File: config.mk
export PLATFORM = ihp-sg13g2
export DESIGN_NAME = ex_muldiv_unit
export DESIGN_NICKNAME = d
export VERILOG_FILES = /design/src/rtl/ex_muldiv_unit.sv
export SDC_FILE = /design/constraint.sdc
export NUM_CORES = 1
export LEC_CHECK = 0
export BUFFER_PORTS_ARGS = -buffer_cell sg13g2_buf_2
export CAP_MARGIN = 20
export CELL_PAD_IN_SITES_DETAIL_PLACEMENT = 1
export CELL_PAD_IN_SITES_GLOBAL_PLACEMENT = 2
export CORE_MARGIN = 22
export CORE_UTILIZATION = 40
export DETAILED_ROUTE_END_ITERATION = 7
export GPL_TIMING_DRIVEN = 0
export PLACE_DENSITY_LB_ADDON = 0.1
export SYNTH_ARGS = -nofsm -noshare
export SYNTH_HDL_FRONTEND = slang
export SYNTH_SLANG_ARGS = --single-unit
export TNS_END_PERCENT = 5
File: constraint.sdc
create_clock -name clk -period 5.1 [get_ports clk]
set_clock_uncertainty 0.2 [all_clocks]
set_input_delay 0.255 -clock clk [delete_from_list [all_inputs] [get_ports clk]]
set_output_delay 0.255 -clock clk [all_outputs]
set_load 0.005 [all_outputs]
File: src/rtl/ex_muldiv_unit.sv
`default_nettype none
// ============================================================================
//  Module   : ex_muldiv_unit
//  Purpose  : Multi-cycle multiply/divide engine for the EX stage. Selects the
//             rs/rt operands through the forwarding muxes, runs an iterative
//             shift-add multiply or restoring shift-subtract divide on operand
//             magnitudes, applies the sign fixup and writes {hi,lo}.
//  Ports    : clk, rst (async, active-low)
//             start/op/flush           - issue, opcode, abort
//             rdata_1/2, data_out_MEM/WB, FWA/FWB - operand sources and selects
//             stall_req, busy          - pipeline hold / engine occupied
//             done, we_hi, we_lo       - one-cycle result-valid pulse
//             hi_out, lo_out           - product or remainder/quotient
//             div_by_zero              - pulses with done on a zero divisor
//  Revision : 1.0 - initial release
// ============================================================================
module ex_muldiv_unit #(
   parameter int DATA_WIDTH = 32,
   parameter int CNT_WIDTH  = 6
) (
   input  logic                  clk,
   input  logic                  rst,
   input  logic                  start,
   input  logic [1:0]            op,
   input  logic                  flush,
   input  logic [DATA_WIDTH-1:0] rdata_1,
   input  logic [DATA_WIDTH-1:0] rdata_2,
   input  logic [DATA_WIDTH-1:0] data_out_MEM,
   input  logic [DATA_WIDTH-1:0] data_out_WB,
   input  logic [1:0]            FWA,
   input  logic [1:0]            FWB,
   output logic                  stall_req,
   output logic                  busy,
   output logic                  done,
   output logic                  we_hi,
   output logic                  we_lo,
   output logic [DATA_WIDTH-1:0] hi_out,
   output logic [DATA_WIDTH-1:0] lo_out,
   output logic                  div_by_zero
);

   localparam int W = DATA_WIDTH;

   typedef enum logic [1:0] {
      IDLE = 2'd0,
      CALC = 2'd1,
      DONE = 2'd2
   } state_t;

   state_t               state;
   logic [CNT_WIDTH-1:0] cnt;
   logic                 is_div;
   logic                 neg_q;     // product sign (MUL) or quotient sign (DIV)
   logic                 neg_r;     // remainder sign = dividend sign
   logic [W-1:0]         operand;   // multiplicand or divisor magnitude
   logic [W-1:0]         acc_hi;    // partial product high half / partial remainder
   logic [W-1:0]         acc_lo;    // multiplier being shifted out / quotient being shifted in

   // ---------------------------------------------------------------------
   // Operand selection and magnitude capture
   // ---------------------------------------------------------------------
   logic [W-1:0] opa, opb, a_mag, b_mag;
   logic         signed_op, div_op, a_neg, b_neg;

   always_comb begin
      case (FWA)
         2'b01:   opa = data_out_MEM;
         2'b10:   opa = data_out_WB;
         default: opa = rdata_1;
      endcase
      case (FWB)
         2'b01:   opb = data_out_MEM;
         2'b10:   opb = data_out_WB;
         default: opb = rdata_2;
      endcase
      signed_op = ~op[0];
      div_op    = op[1];
      a_neg     = signed_op & opa[W-1];
      b_neg     = signed_op & opb[W-1];
      // The most-negative value negates to itself, which is still the correct
      // unsigned magnitude.
      a_mag     = a_neg ? -opa : opa;
      b_mag     = b_neg ? -opb : opb;
   end

   // ---------------------------------------------------------------------
   // One iteration step and the final sign fixup
   // ---------------------------------------------------------------------
   logic [W:0]     mul_sum, div_trial;
   logic [W-1:0]   step_hi, step_lo, fix_hi, fix_lo;
   logic [2*W-1:0] prod, prod_fix;

   always_comb begin
      // Shift-add: add the multiplicand when the multiplier LSB is set, then
      // shift the whole {carry, hi, lo} right by one.
      mul_sum   = {1'b0, acc_hi} + (acc_lo[0] ? {1'b0, operand} : '0);
      // Restoring divide: shift the next dividend bit into the remainder and
      // try to subtract the divisor; the borrow bit decides the quotient bit.
      div_trial = {acc_hi, acc_lo[W-1]} - {1'b0, operand};

      if (is_div) begin
         if (!div_trial[W]) begin
            step_hi = div_trial[W-1:0];
            step_lo = {acc_lo[W-2:0], 1'b1};
         end else begin
            step_hi = {acc_hi[W-2:0], acc_lo[W-1]};
            step_lo = {acc_lo[W-2:0], 1'b0};
         end
      end else begin
         step_hi = mul_sum[W:1];
         step_lo = {mul_sum[0], acc_lo[W-1:1]};
      end

      prod     = {step_hi, step_lo};
      prod_fix = neg_q ? -prod : prod;
      if (is_div) begin
         fix_hi = neg_r ? -step_hi : step_hi;
         fix_lo = neg_q ? -step_lo : step_lo;
      end else begin
         fix_hi = prod_fix[2*W-1:W];
         fix_lo = prod_fix[W-1:0];
      end
   end

   // ---------------------------------------------------------------------
   // Control FSM and result registers
   // ---------------------------------------------------------------------
   always_ff @(posedge clk or negedge rst) begin
      if (!rst) begin
         state       <= IDLE;
         cnt         <= '0;
         is_div      <= 1'b0;
         neg_q       <= 1'b0;
         neg_r       <= 1'b0;
         operand     <= '0;
         acc_hi      <= '0;
         acc_lo      <= '0;
         hi_out      <= '0;
         lo_out      <= '0;
         done        <= 1'b0;
         div_by_zero <= 1'b0;
      end else begin
         done        <= 1'b0;
         div_by_zero <= 1'b0;
         if (flush) begin
            state <= IDLE;
         end else begin
            case (state)
               IDLE: begin
                  if (start) begin
                     if (div_op && (opb == '0)) begin
                        // Zero divisor short-circuits straight to DONE.
                        state       <= DONE;
                        lo_out      <= '1;
                        hi_out      <= opa;
                        done        <= 1'b1;
                        div_by_zero <= 1'b1;
                     end else begin
                        state   <= CALC;
                        cnt     <= CNT_WIDTH'(W);
                        is_div  <= div_op;
                        neg_q   <= a_neg ^ b_neg;
                        neg_r   <= a_neg;
                        operand <= b_mag;
                        acc_hi  <= '0;
                        acc_lo  <= a_mag;
                     end
                  end
               end
               CALC: begin
                  acc_hi <= step_hi;
                  acc_lo <= step_lo;
                  cnt    <= cnt - CNT_WIDTH'(1);
                  if (cnt == CNT_WIDTH'(1)) begin
                     state  <= DONE;
                     hi_out <= fix_hi;
                     lo_out <= fix_lo;
                     done   <= 1'b1;
                  end
               end
               default: state <= IDLE;   // DONE: start here is ignored
            endcase
         end
      end
   end

   assign busy      = (state != IDLE);
   assign stall_req = ((state == IDLE) & start & ~flush) | (state == CALC);
   assign we_hi     = done;
   assign we_lo     = done;

endmodule
`default_nettype wire
==> impl_metrics.env, run 1 <==
export IMPL_cts_tree="built"
export IMPL_ys_ff_latch=173
export IMPL_worstPathRequired_ps=5080
export IMPL_seq_area_frac_synth_pct=23.29
export IMPL_rsz0062_at_grt="false"
export IMPL_grt_max_degree=17
export IMPL_p_per_area_mw_per_mm2=285.2
export IMPL_syn_inst=2914
export IMPL_rows=79
export IMPL_holdPathStages=2
export IMPL_r2r_start="acc_lo[0]"
export IMPL_die_height_um=345.6
export IMPL_preCtsSetupSlack_ps=-1038
export IMPL_syn_nets=3052
export IMPL_grt_pass1_wl_um=196400
export IMPL_cts_root_buf="buf_16"
export IMPL_num_vias=23620
export IMPL_cp_end_kind="flip-flop"
export IMPL_finalHoldViolations=0
export IMPL_critPathKind="in -> reg"
export IMPL_fin_nets=3539
export IMPL_areaGrowthSynthToFinish_pct=16.44
export IMPL_vias_per_cell=6.923
export IMPL_clk_pin_slew_ps=20
export IMPL_outcome="finished, violations left"
export IMPL_ys_warn_count=1
export IMPL_r2r_slack_ps=260
export IMPL_ant_nets=0
export IMPL_drc=0
export IMPL_dp_hpwl_um=114700
export IMPL_htreeDepth=5
export IMPL_antenna_found_initial=0
export IMPL_critPathMaxStageDelay_ps=290
export IMPL_grt_pass1_vias=23960
export IMPL_grt_usage_pct=14.57
export IMPL_start_kind="primary input"
export IMPL_drv_fanout=1
export IMPL_hp_class="reg -> reg"
export IMPL_cts_sinks=173
export IMPL_wl_per_cell_um=40.23
export IMPL_worstHoldStart="hi_out[8]"
export IMPL_r2r_end="hi_out[28]"
export IMPL_clk_latency_ps=320
export IMPL_synth_top_area_share_pct=23.29
export IMPL_tapCellCount=0
export IMPL_firstDrtPassIters=5
export IMPL_post_route_util_pct=47.07
export IMPL_reg2reg_depth=26
export IMPL_timing_hold_ws_ps=91.10
export IMPL_syn_avg_cell_area_um2=12.49
export IMPL_p_leak_nw=2877
export IMPL_dieWidth_um=345.6
export IMPL_drv_cap=0
export IMPL_numPortBuffers=203
export IMPL_start_util_pct=40.42
export IMPL_crit_family="buffers and inverters"
export IMPL_ys_top_cells_by_area="dfrbpq_1 23%, o21ai_1 7.7%, mux2_1 6.8%, a21oi_1 6.1%, nand2_1 6.0%"
export IMPL_dieArea_mm2=0.1194
export IMPL_globalplace_congestion=0.5664
export IMPL_coreArea_mm2=0.09002
export IMPL_drive_above_1_share_pct=14.89
export IMPL_synth_top_area_cell="dfrbpq_1"
export IMPL_num_io_pins=208
export IMPL_clk_path_buf_depth=3
export IMPL_crit_fanout=8
export IMPL_drtIter0Drc=1750
export IMPL_slew_headroom_pct=73.81
export IMPL_cp_arrival_ps=4850
export IMPL_max_freq_mhz=205.2
export IMPL_path_buf_inv=20
export IMPL_diodes=0
export IMPL_worst_pin_slew_ps=656.7
export IMPL_grt_overflow_total=0
export IMPL_numCtsBuffers=49
export IMPL_min_to="hi_out[8]"
export IMPL_final_period_utilization_pct=95.55
export IMPL_routed_wl_um=137300
export IMPL_finalMaxSlewViolations=0
export IMPL_final_setup_viol_count=0
export IMPL_crit_path_frequent_cell="buf_1"
export IMPL_period_needed_ps=4873
export IMPL_violations="max-fanout violations"
export IMPL_ys_types=38
export IMPL_crit_slowest_cell="a21oi_1"
export IMPL_netlist_area_mm2=0.03639
export IMPL_ir_drop_mv=7.541
export IMPL_layout_setup_ws_ps=227.1
metrics by stage:
step	instances	power (mW)	TNS (ps)	cell area (um^2)
after floorplan	2914	7.317	0	36390
after global placement	3117	9.439	0	38230
after detailed placement	3339	9.843	-114570	39840
after CTS	3408	11.90	0	42280
after global routing	3412	12.75	0	42370
final	3412	12.08	0	42370
final cells by class:
type,instances,area [um^2]
Fill cell,6775,47650
Multi-Input combinational cell,2265,23590
Sequential cell,173,8475
Buffer,375,3790
Timing Repair Buffer,436,3654
Clock buffer,49,2223
Inverter,101,569.7
Clock inverter,13,70.76
Yosys cell counts:
library cell,n
a221oi_1,49
nor3_1,61
a21oi_1,244
nor3_2,4
nor2_1,245
nand2b_1,119
a21oi_2,22
nor4_2,11
and3_1,23
mux2_1,137
and4_1,22
buf_16,4
buf_8,27
buf_1,197
inv_8,1
and2_1,51
inv_2,1
a22oi_1,54
nand3_1,88
xnor2_1,138
nand2_1,300
nand3b_1,23
or2_1,41
inv_4,1
nor2b_1,42
buf_4,38
nand2_2,2
nand4_1,46
dfrbpq_1,173
nand2b_2,3
a21o_1,80
or3_1,28
buf_2,109
or4_1,24
inv_1,98
xor2_1,71
o21ai_1,310
nor4_1,27
how the worst max path moves through the flow:
stage	startpoint	to	slack, ps	cells after the start
2_1_floorplan	FWB[1]	is_div	1600	26
3_3_place_gp	is_div	hi_out[25]	750	15
3_5_place_dp	FWB[1]	hi_out[2]	-1040	34
4_1_cts	operand[10]	hi_out[25]	30	27
5_1_grt	FWA[1]	acc_lo[18]	2	29
6_report	FWA[1]	acc_lo[18]	230	29
power breakdown:
group	internal, mW	total, mW	switching, mW
Combinational	2.66	7.19	4.53
Clock	1.40	1.99	0.593
Sequential	2.67	2.90	0.224
sequential cells by signal, summed over array words and instances (netlist names):
register,count
acc_lo,32
neg_r,1
operand,32
div_by_zero,1
state,2
acc_hi,32
lo_out,32
neg_q,1
cnt,6
done,1
hi_out,32
is_div,1
worst reg2reg max path, delay by kind of cell (launching register included):
| family | cells | stage delay (ps) |
|---|---|---|
| and+or+nand+nor | 5 | 770 |
| AOI/OAI and AO/OA | 5 | 710 |
| DFF | 1 | 180 |
| buffers and inverters | 16 | 2860 |
placed cells by master (no fill, tap or decap), types with 13 or more instances in the layout:
cell and count:
buf_1 397, buf_2 338, o21ai_1 310, nand2_1 300, nor2_1 245, a21oi_1 242, dfrbpq_1 173, xnor2_1 138
mux2_1 137, nand2b_1 119, inv_1 111, nand3_1 88, a21o_1 80, xor2_1 71, nor3_1 61, a22oi_1 54
buf_16 53, and2_1 51, a221oi_1 49, nand4_1 46, nor2b_1 42, or2_1 41, buf_4 39, buf_8 29
or3_1 28, nor4_1 25, a21oi_2 24, or4_1 24, nand3b_1 23, and3_1 23, and4_1 22, nor4_2 13
layer usage:
| layer | GRT usage [%] | part of all wire [%] | routed length (um) | vias to the layer above |
|---|---|---|---|---|
| Metal4 | 0.7601 | 5.2 | 7123 | 16 |
| Metal3 | 23.82 | 46 | 62550 | 821 |
| Metal1 | - | - | - | 11060 |
| Metal5 | 0 | 0.067 | 92 | - |
| Metal2 | 34.88 | 49 | 67500 | 11720 |
kinds of logic after synthesis:
logic type | Yosys count | synth area share (%)
and+or+nand+nor | 1160 | 28.51
AOI/OAI and AO/OA | 759 | 21.05
buffers and inverters | 476 | 11.98
xor gates and xnor gates | 209 | 8.338
DFF | 173 | 23.29
muxes | 137 | 6.832
what timing repair did:
action,in CTS,in global routing
endpoints found under the hold margin,4,0
gates resized for setup,19,13
hold buffers,4,0
setup buffers,3,4
setup endpoints to repair,151,128
pin swaps,3,2
(Power assumes the default switching activity.)
==> run 2: changes to the inputs <==
==> constraint.sdc (replaced) <==
create_clock -name clk -period 5.1 [get_ports clk]
set_clock_uncertainty 0.2 [all_clocks]
set_input_delay 0.765 -clock clk [delete_from_list [all_inputs] [get_ports clk]]
set_output_delay 0.765 -clock clk [all_outputs]
set_load 0.005 [all_outputs]
==> impl_metrics.env, run 2 (same netlist as run 1, synthesis figures left out) <==
export IMPL_max_freq_mhz=204.2
export IMPL_metal3_wirelength_um=62510
export IMPL_worstPathRequired_ps=5090
export IMPL_firstDrtPassIters=5
export IMPL_fin_nets=3535
export IMPL_routed_wl_um=137200
export IMPL_crit_slowest_cell="nor2_1"
export IMPL_cp_endpoint="operand[27]"
export IMPL_rsz0062_at_grt="false"
export IMPL_grt_pass1_vias=23930
export IMPL_drv_cap=0
export IMPL_postCtsHoldBufs=0
export IMPL_diodes=0
export IMPL_critPathMaxStageDelay_ps=320
export IMPL_reg2reg_depth=26
export IMPL_areaGrowthSynthToFinish_pct=16.59
export IMPL_layout_common_cells="384 x buf_1, 341 x buf_2, 310 x o21ai_1"
export IMPL_clk_pin_slew_ps=20
export IMPL_slew_headroom_pct=73.65
export IMPL_htreeDepth=5
export IMPL_critPathLaunch="FWB[1]"
export IMPL_die_height_um=345.6
export IMPL_rows=79
export IMPL_drive_above_1_share_pct=15.61
export IMPL_drc=0
export IMPL_p_per_area_mw_per_mm2=285.0
export IMPL_outcome="finished, violations left"
export IMPL_num_vias=23590
export IMPL_ant_nets=0
export IMPL_dr_wl_metal4_um=7025
export IMPL_hp_class="reg -> reg"
export IMPL_r2r_start="acc_lo[0]"
export IMPL_start_util_pct=40.42
export IMPL_start_kind="primary input"
export IMPL_final_period_utilization_pct=96.04
export IMPL_coreArea_mm2=0.09002
export IMPL_clk_path_buf_depth=3
export IMPL_dieArea_mm2=0.1194
export IMPL_violations="max-fanout violations"
export IMPL_final_setup_viol_count=0
export IMPL_r2r_end="hi_out[28]"
export IMPL_finalMaxSlewViolations=0
export IMPL_p_leak_nw=2877
export IMPL_crit_path_frequent_cell="buf_2"
export IMPL_grt_pass1_wl_um=196400
export IMPL_drtIter0Drc=1764
export IMPL_period_needed_ps=4898
export IMPL_ir_drop_mv=7.587
export IMPL_cts_sinks=173
export IMPL_dieWidth_um=345.6
export IMPL_clk_latency_ps=320
export IMPL_grt_max_degree=17
export IMPL_final_common_cell="buf_1"
export IMPL_antenna_found_initial=0
export IMPL_tapCellCount=0
export IMPL_post_route_util_pct=47.13
export IMPL_finalHoldViolations=0
export IMPL_drv_fanout=1
export IMPL_wl_metal2_um=67510
export IMPL_tns_ps=0
export IMPL_globalplace_congestion=0.5664
export IMPL_wl_per_cell_um=40.27
export IMPL_vias_per_cell=6.921
export IMPL_crit_fanout=8
export IMPL_numPortBuffers=203
export IMPL_grt_usage_pct=14.57
export IMPL_r2r_slack_ps=270
export IMPL_critPathKind="in -> reg"
export IMPL_cp_arrival_ps=4880
export IMPL_dp_hpwl_um=114700
export IMPL_cp_end_kind="flip-flop"
export IMPL_num_io_pins=208
export IMPL_numCtsBuffers=49
export IMPL_cts_root_buf="buf_16"
export IMPL_worst_pin_slew_ps=660.7
export IMPL_grt_overflow_total=0
export IMPL_cts_tree="built"
-- run 2: changes by cell type in the layout (fill, tap and decap cells not counted) --
cell / before / now
nor2_2: 0 / 9
buf_1: 397 / 384
nor2_1: 245 / 236
buf_2: 338 / 341
dlygate4sd3_1: 4 / 0
a21oi_1: 242 / 240
buf_4: 39 / 49
a21oi_2: 24 / 26
-- run 2: layer usage --
metal   track usage, %  up-vias  share of wire [%]
Metal5               0        -               0.14
Metal3           23.81      840                 46
Metal4          0.7601       20                5.1
Metal2           34.88    11680                 49
Metal1               -    11050                  -
-- run 2: worst min-delay path by stage --
stage | slack (ps) | start | end | depth (start not counted)
6_report | 90 | hi_out[8] | hi_out[8] | 2
5_1_grt | 110 | hi_out[8] | hi_out[8] | 2
4_1_cts | 90 | hi_out[8] | hi_out[8] | 2
3_5_place_dp | 80 | hi_out[28] | hi_out[28] | 2
3_3_place_gp | 70 | hi_out[8] | hi_out[8] | 2
2_1_floorplan | 70 | hi_out[23] | hi_out[23] | 2
-- run 2: layout make-up --
cell class              count  area [um^2]
plain buffers             375         3790
clock inverters            13        70.76
inverters                 101        569.7
flip-flops and latches    173         8475
repair buffers            432         3667
multi-input cells        2265        23630
fillers                  6765        47590
clock buffers              49         2223
-- run 2: timing repair --
action | CTS | global route
setup buffers | 3 | 4
setup endpoints to repair | 172 | 135
resized for setup | 30 | 36
pin swaps | 3 | 2
-- run 2: metrics by stage --
stage          setup slack (ps)  cells  instance area [um^2]  hold WS (ps)  total power [mW]
2_1_floorplan              1093   2914                 36390         69.88             7.317
3_3_place_gp              396.6   3117                 38230         74.75             9.439
3_5_place_dp              -1548   3339                 39840         82.08             9.843
4_1_cts                   13.61   3404                 42240         90.97             11.90
5_1_grt                   3.963   3408                 42430         108.8             12.76
6_report                  202.1   3408                 42430         91.96             12.09
-- run 2: critical path, delay by kind of cell --
| family | cells | cell delay, ps |
|---|---|---|
| AOI/OAI and AO/OA | 4 | 390 |
| buffers and inverters | 25 | 2820 |
| and+or+nand+nor | 7 | 870 |
-- run 2: report_power, final --
part | internal, mW | total [mW] | switching, mW
Combinational | 2.66 | 7.20 | 4.53
Sequential | 2.67 | 2.90 | 0.227
Clock | 1.40 | 2.00 | 0.593
Total | 6.74 | 12.1 | 5.35
==> run 3: changes to the inputs <==
CORE_UTILIZATION = 42   (was 40)
==> impl_metrics.env, run 3 (same netlist as run 1, synthesis figures left out) <==
export IMPL_period_needed_ps=4916
export IMPL_grt_pass1_wl_um=194600
export IMPL_violations="max-fanout violations"
export IMPL_r2r_start="operand[23]"
export IMPL_min_to="acc_lo[7]"
export IMPL_num_vias=23730
export IMPL_dieWidth_um=338.3
export IMPL_grt_overflow_total=0
export IMPL_grt_usage_pct=15.35
export IMPL_tns_ps=0
export IMPL_fin_nets=3532
export IMPL_final_setup_viol_count=0
export IMPL_rsz0062_at_grt="true"
export IMPL_layout_setup_ws_ps=184.2
export IMPL_num_io_pins=208
export IMPL_vias_per_cell=6.969
export IMPL_crit_family="buffers and inverters"
export IMPL_coreArea_mm2=0.08564
export IMPL_outcome="finished, violations left"
export IMPL_fillers=6361
export IMPL_timing_hold_ws_ps=98.57
export IMPL_drv_fanout=1
export IMPL_drv_cap=0
export IMPL_start_util_pct=42.49
export IMPL_r2r_end="hi_out[22]"
export IMPL_holdPathStages=2
export IMPL_wl_per_cell_um=40.08
export IMPL_cp_end_kind="flip-flop"
export IMPL_clk_path_buf_depth=3
export IMPL_globalplace_congestion=0.5721
export IMPL_power_share_combinational_pct=59.6
export IMPL_firstDrtPassIters=7
export IMPL_reg2reg_depth=28
export IMPL_p_seq_share_pct=23.9
export IMPL_metal3_wirelength_um=61070
export IMPL_areaGrowthSynthToFinish_pct=16.43
export IMPL_final_period_utilization_pct=96.39
export IMPL_ir_drop_mv=7.278
export IMPL_p_int_mw=6.721
export IMPL_diodes=0
export IMPL_crit_fanout=8
export IMPL_final_common_cell="buf_1"
export IMPL_worstHoldStart="acc_lo[7]"
export IMPL_dp_hpwl_um=114400
export IMPL_grt_pass1_vias=23750
export IMPL_cts_tree="built"
export IMPL_start_kind="primary input"
export IMPL_finalHoldViolations=0
export IMPL_antenna_found_initial=0
export IMPL_wl_metal2_um=65660
export IMPL_cp_arrival_ps=4890
export IMPL_clk_latency_ps=310
export IMPL_r2r_slack_ps=210
export IMPL_hp_class="reg -> reg"
export IMPL_place_inst=3337
export IMPL_p_per_area_mw_per_mm2=285.1
export IMPL_ant_nets=0
export IMPL_crit_slowest_cell="nor2_1"
export IMPL_p_leak_nw=2614
export IMPL_drtIter0Drc=1760
export IMPL_finalMaxSlewViolations=0
export IMPL_worst_pin_slew_ps=604.5
export IMPL_tapCellCount=0
export IMPL_rows=77
export IMPL_max_freq_mhz=203.4
export IMPL_htreeDepth=5
export IMPL_routed_wl_um=136500
export IMPL_layout_cells_non_filler=3405
export IMPL_dieArea_mm2=0.1145
export IMPL_slew_headroom_pct=75.89
export IMPL_clk_pin_slew_ps=20
export IMPL_preCtsSetupSlack_ps=-1591
export IMPL_numCtsBuffers=49
export IMPL_grt_max_degree=17
export IMPL_drc=0
export IMPL_path_buf_inv=23
export IMPL_worstPathRequired_ps=5070
export IMPL_layout_common_cells="383 x buf_1, 339 x buf_2, 310 x o21ai_1"
export IMPL_clockPowerShare_pct=16.5
export IMPL_numPortBuffers=203
export IMPL_critPathKind="in -> reg"
export IMPL_sw_frac_of_total_pct=44.33
export IMPL_p_sw_mw=5.354
export IMPL_dr_wl_metal4_um=9610
export IMPL_die_height_um=338.3
export IMPL_critPathMaxStageDelay_ps=320
export IMPL_crit_path_frequent_cell="buf_2"
export IMPL_cts_root_buf="buf_16"
export IMPL_drive_above_1_share_pct=15.39
export IMPL_cts_sinks=173
==> run 3: cell types whose count changed in the layout (fill, tap and decap cells not counted) <==
cell,previous run,this run
a21oi_1,240,238
a21oi_2,26,28
buf_1,384,383
buf_2,341,339
buf_4,49,50
buf_8,29,28
nand2_1,300,299
nand2_2,2,3
nor2_1,236,244
nor2_2,9,1
nor4_1,25,26
nor4_2,13,12
==> run 3: metal layers <==
metal	global-route usage (%)	part of all wire, %	vias to the layer above
Metal1	-	-	11050
Metal2	36.96	48	11680
Metal3	24.43	45	970
Metal4	1.404	7.0	28
Metal5	0	0.10	-
==> run 3: power groups by stage <==
stage | Sequential (mW) | Combinational [mW] | Clock, mW
floorplan | 2.82 | 4.49 | 0
global placement | 2.90 | 6.50 | 0
CTS | 2.90 | 7.00 | 1.99
finish | 2.89 | 7.20 | 1.99
global route | 2.93 | 7.72 | 2.05
detailed placement | 2.91 | 6.93 | 0
==> run 3: cell type report <==
cell class	count	area (um^2)	area share, %
plain buffers	375	3790	8.946
clock buffers	49	2223	5.246
clock inverters	13	70.76	0.1670
inverters	101	569.7	1.345
multi-input cells	2265	23610	55.72
flip-flops and latches	173	8475	20.00
repair buffers	429	3632	8.574
==> run 3: through the flow <==
stage / area (um^2) / power [mW] / util (%)
3_5_place_dp: 39830 / 9.834 / 46.50
3_3_place_gp: 38230 / 9.400 / 44.64
5_1_grt: 42370 / 12.71 / 49.47
6_report: 42370 / 12.08 / 49.47
4_1_cts: 42230 / 11.88 / 49.31
2_1_floorplan: 36390 / 7.317 / -
==> run 3: worst max path at each step <==
stage / startpoint / end / slack (ps) / cells past startpoint
after floorplan: FWB[1] / is_div / 1090 / 26
after global placement: FWB[1] / operand[28] / 400 / 28
after detailed placement: FWB[1] / hi_out[3] / -1590 / 34
after CTS: FWB[1] / hi_out[5] / 20 / 35
after global routing: FWB[0] / hi_out[6] / -10 / 30
final: FWB[1] / operand[29] / 180 / 31
==> run 3: worst register-to-register path, delay by kind of cell, from the launching register on <==
kind | cells | stage delay [ps]
flops | 1 | 170
buf+inv | 13 | 2040
xor+xnor | 1 | 120
simple gates | 7 | 1240
compound gates | 7 | 1030
==> run 3: repair_timing <==
item / 4_1_cts / 5_1_grt
setup buffers: 1 / 5
pin swaps: 3 / 4
gates resized for setup: 31 / 28
endpoints found under the hold margin: 0 / 0
hold buffers: 0 / 0
endpoints found under the setup margin: 172 / 141
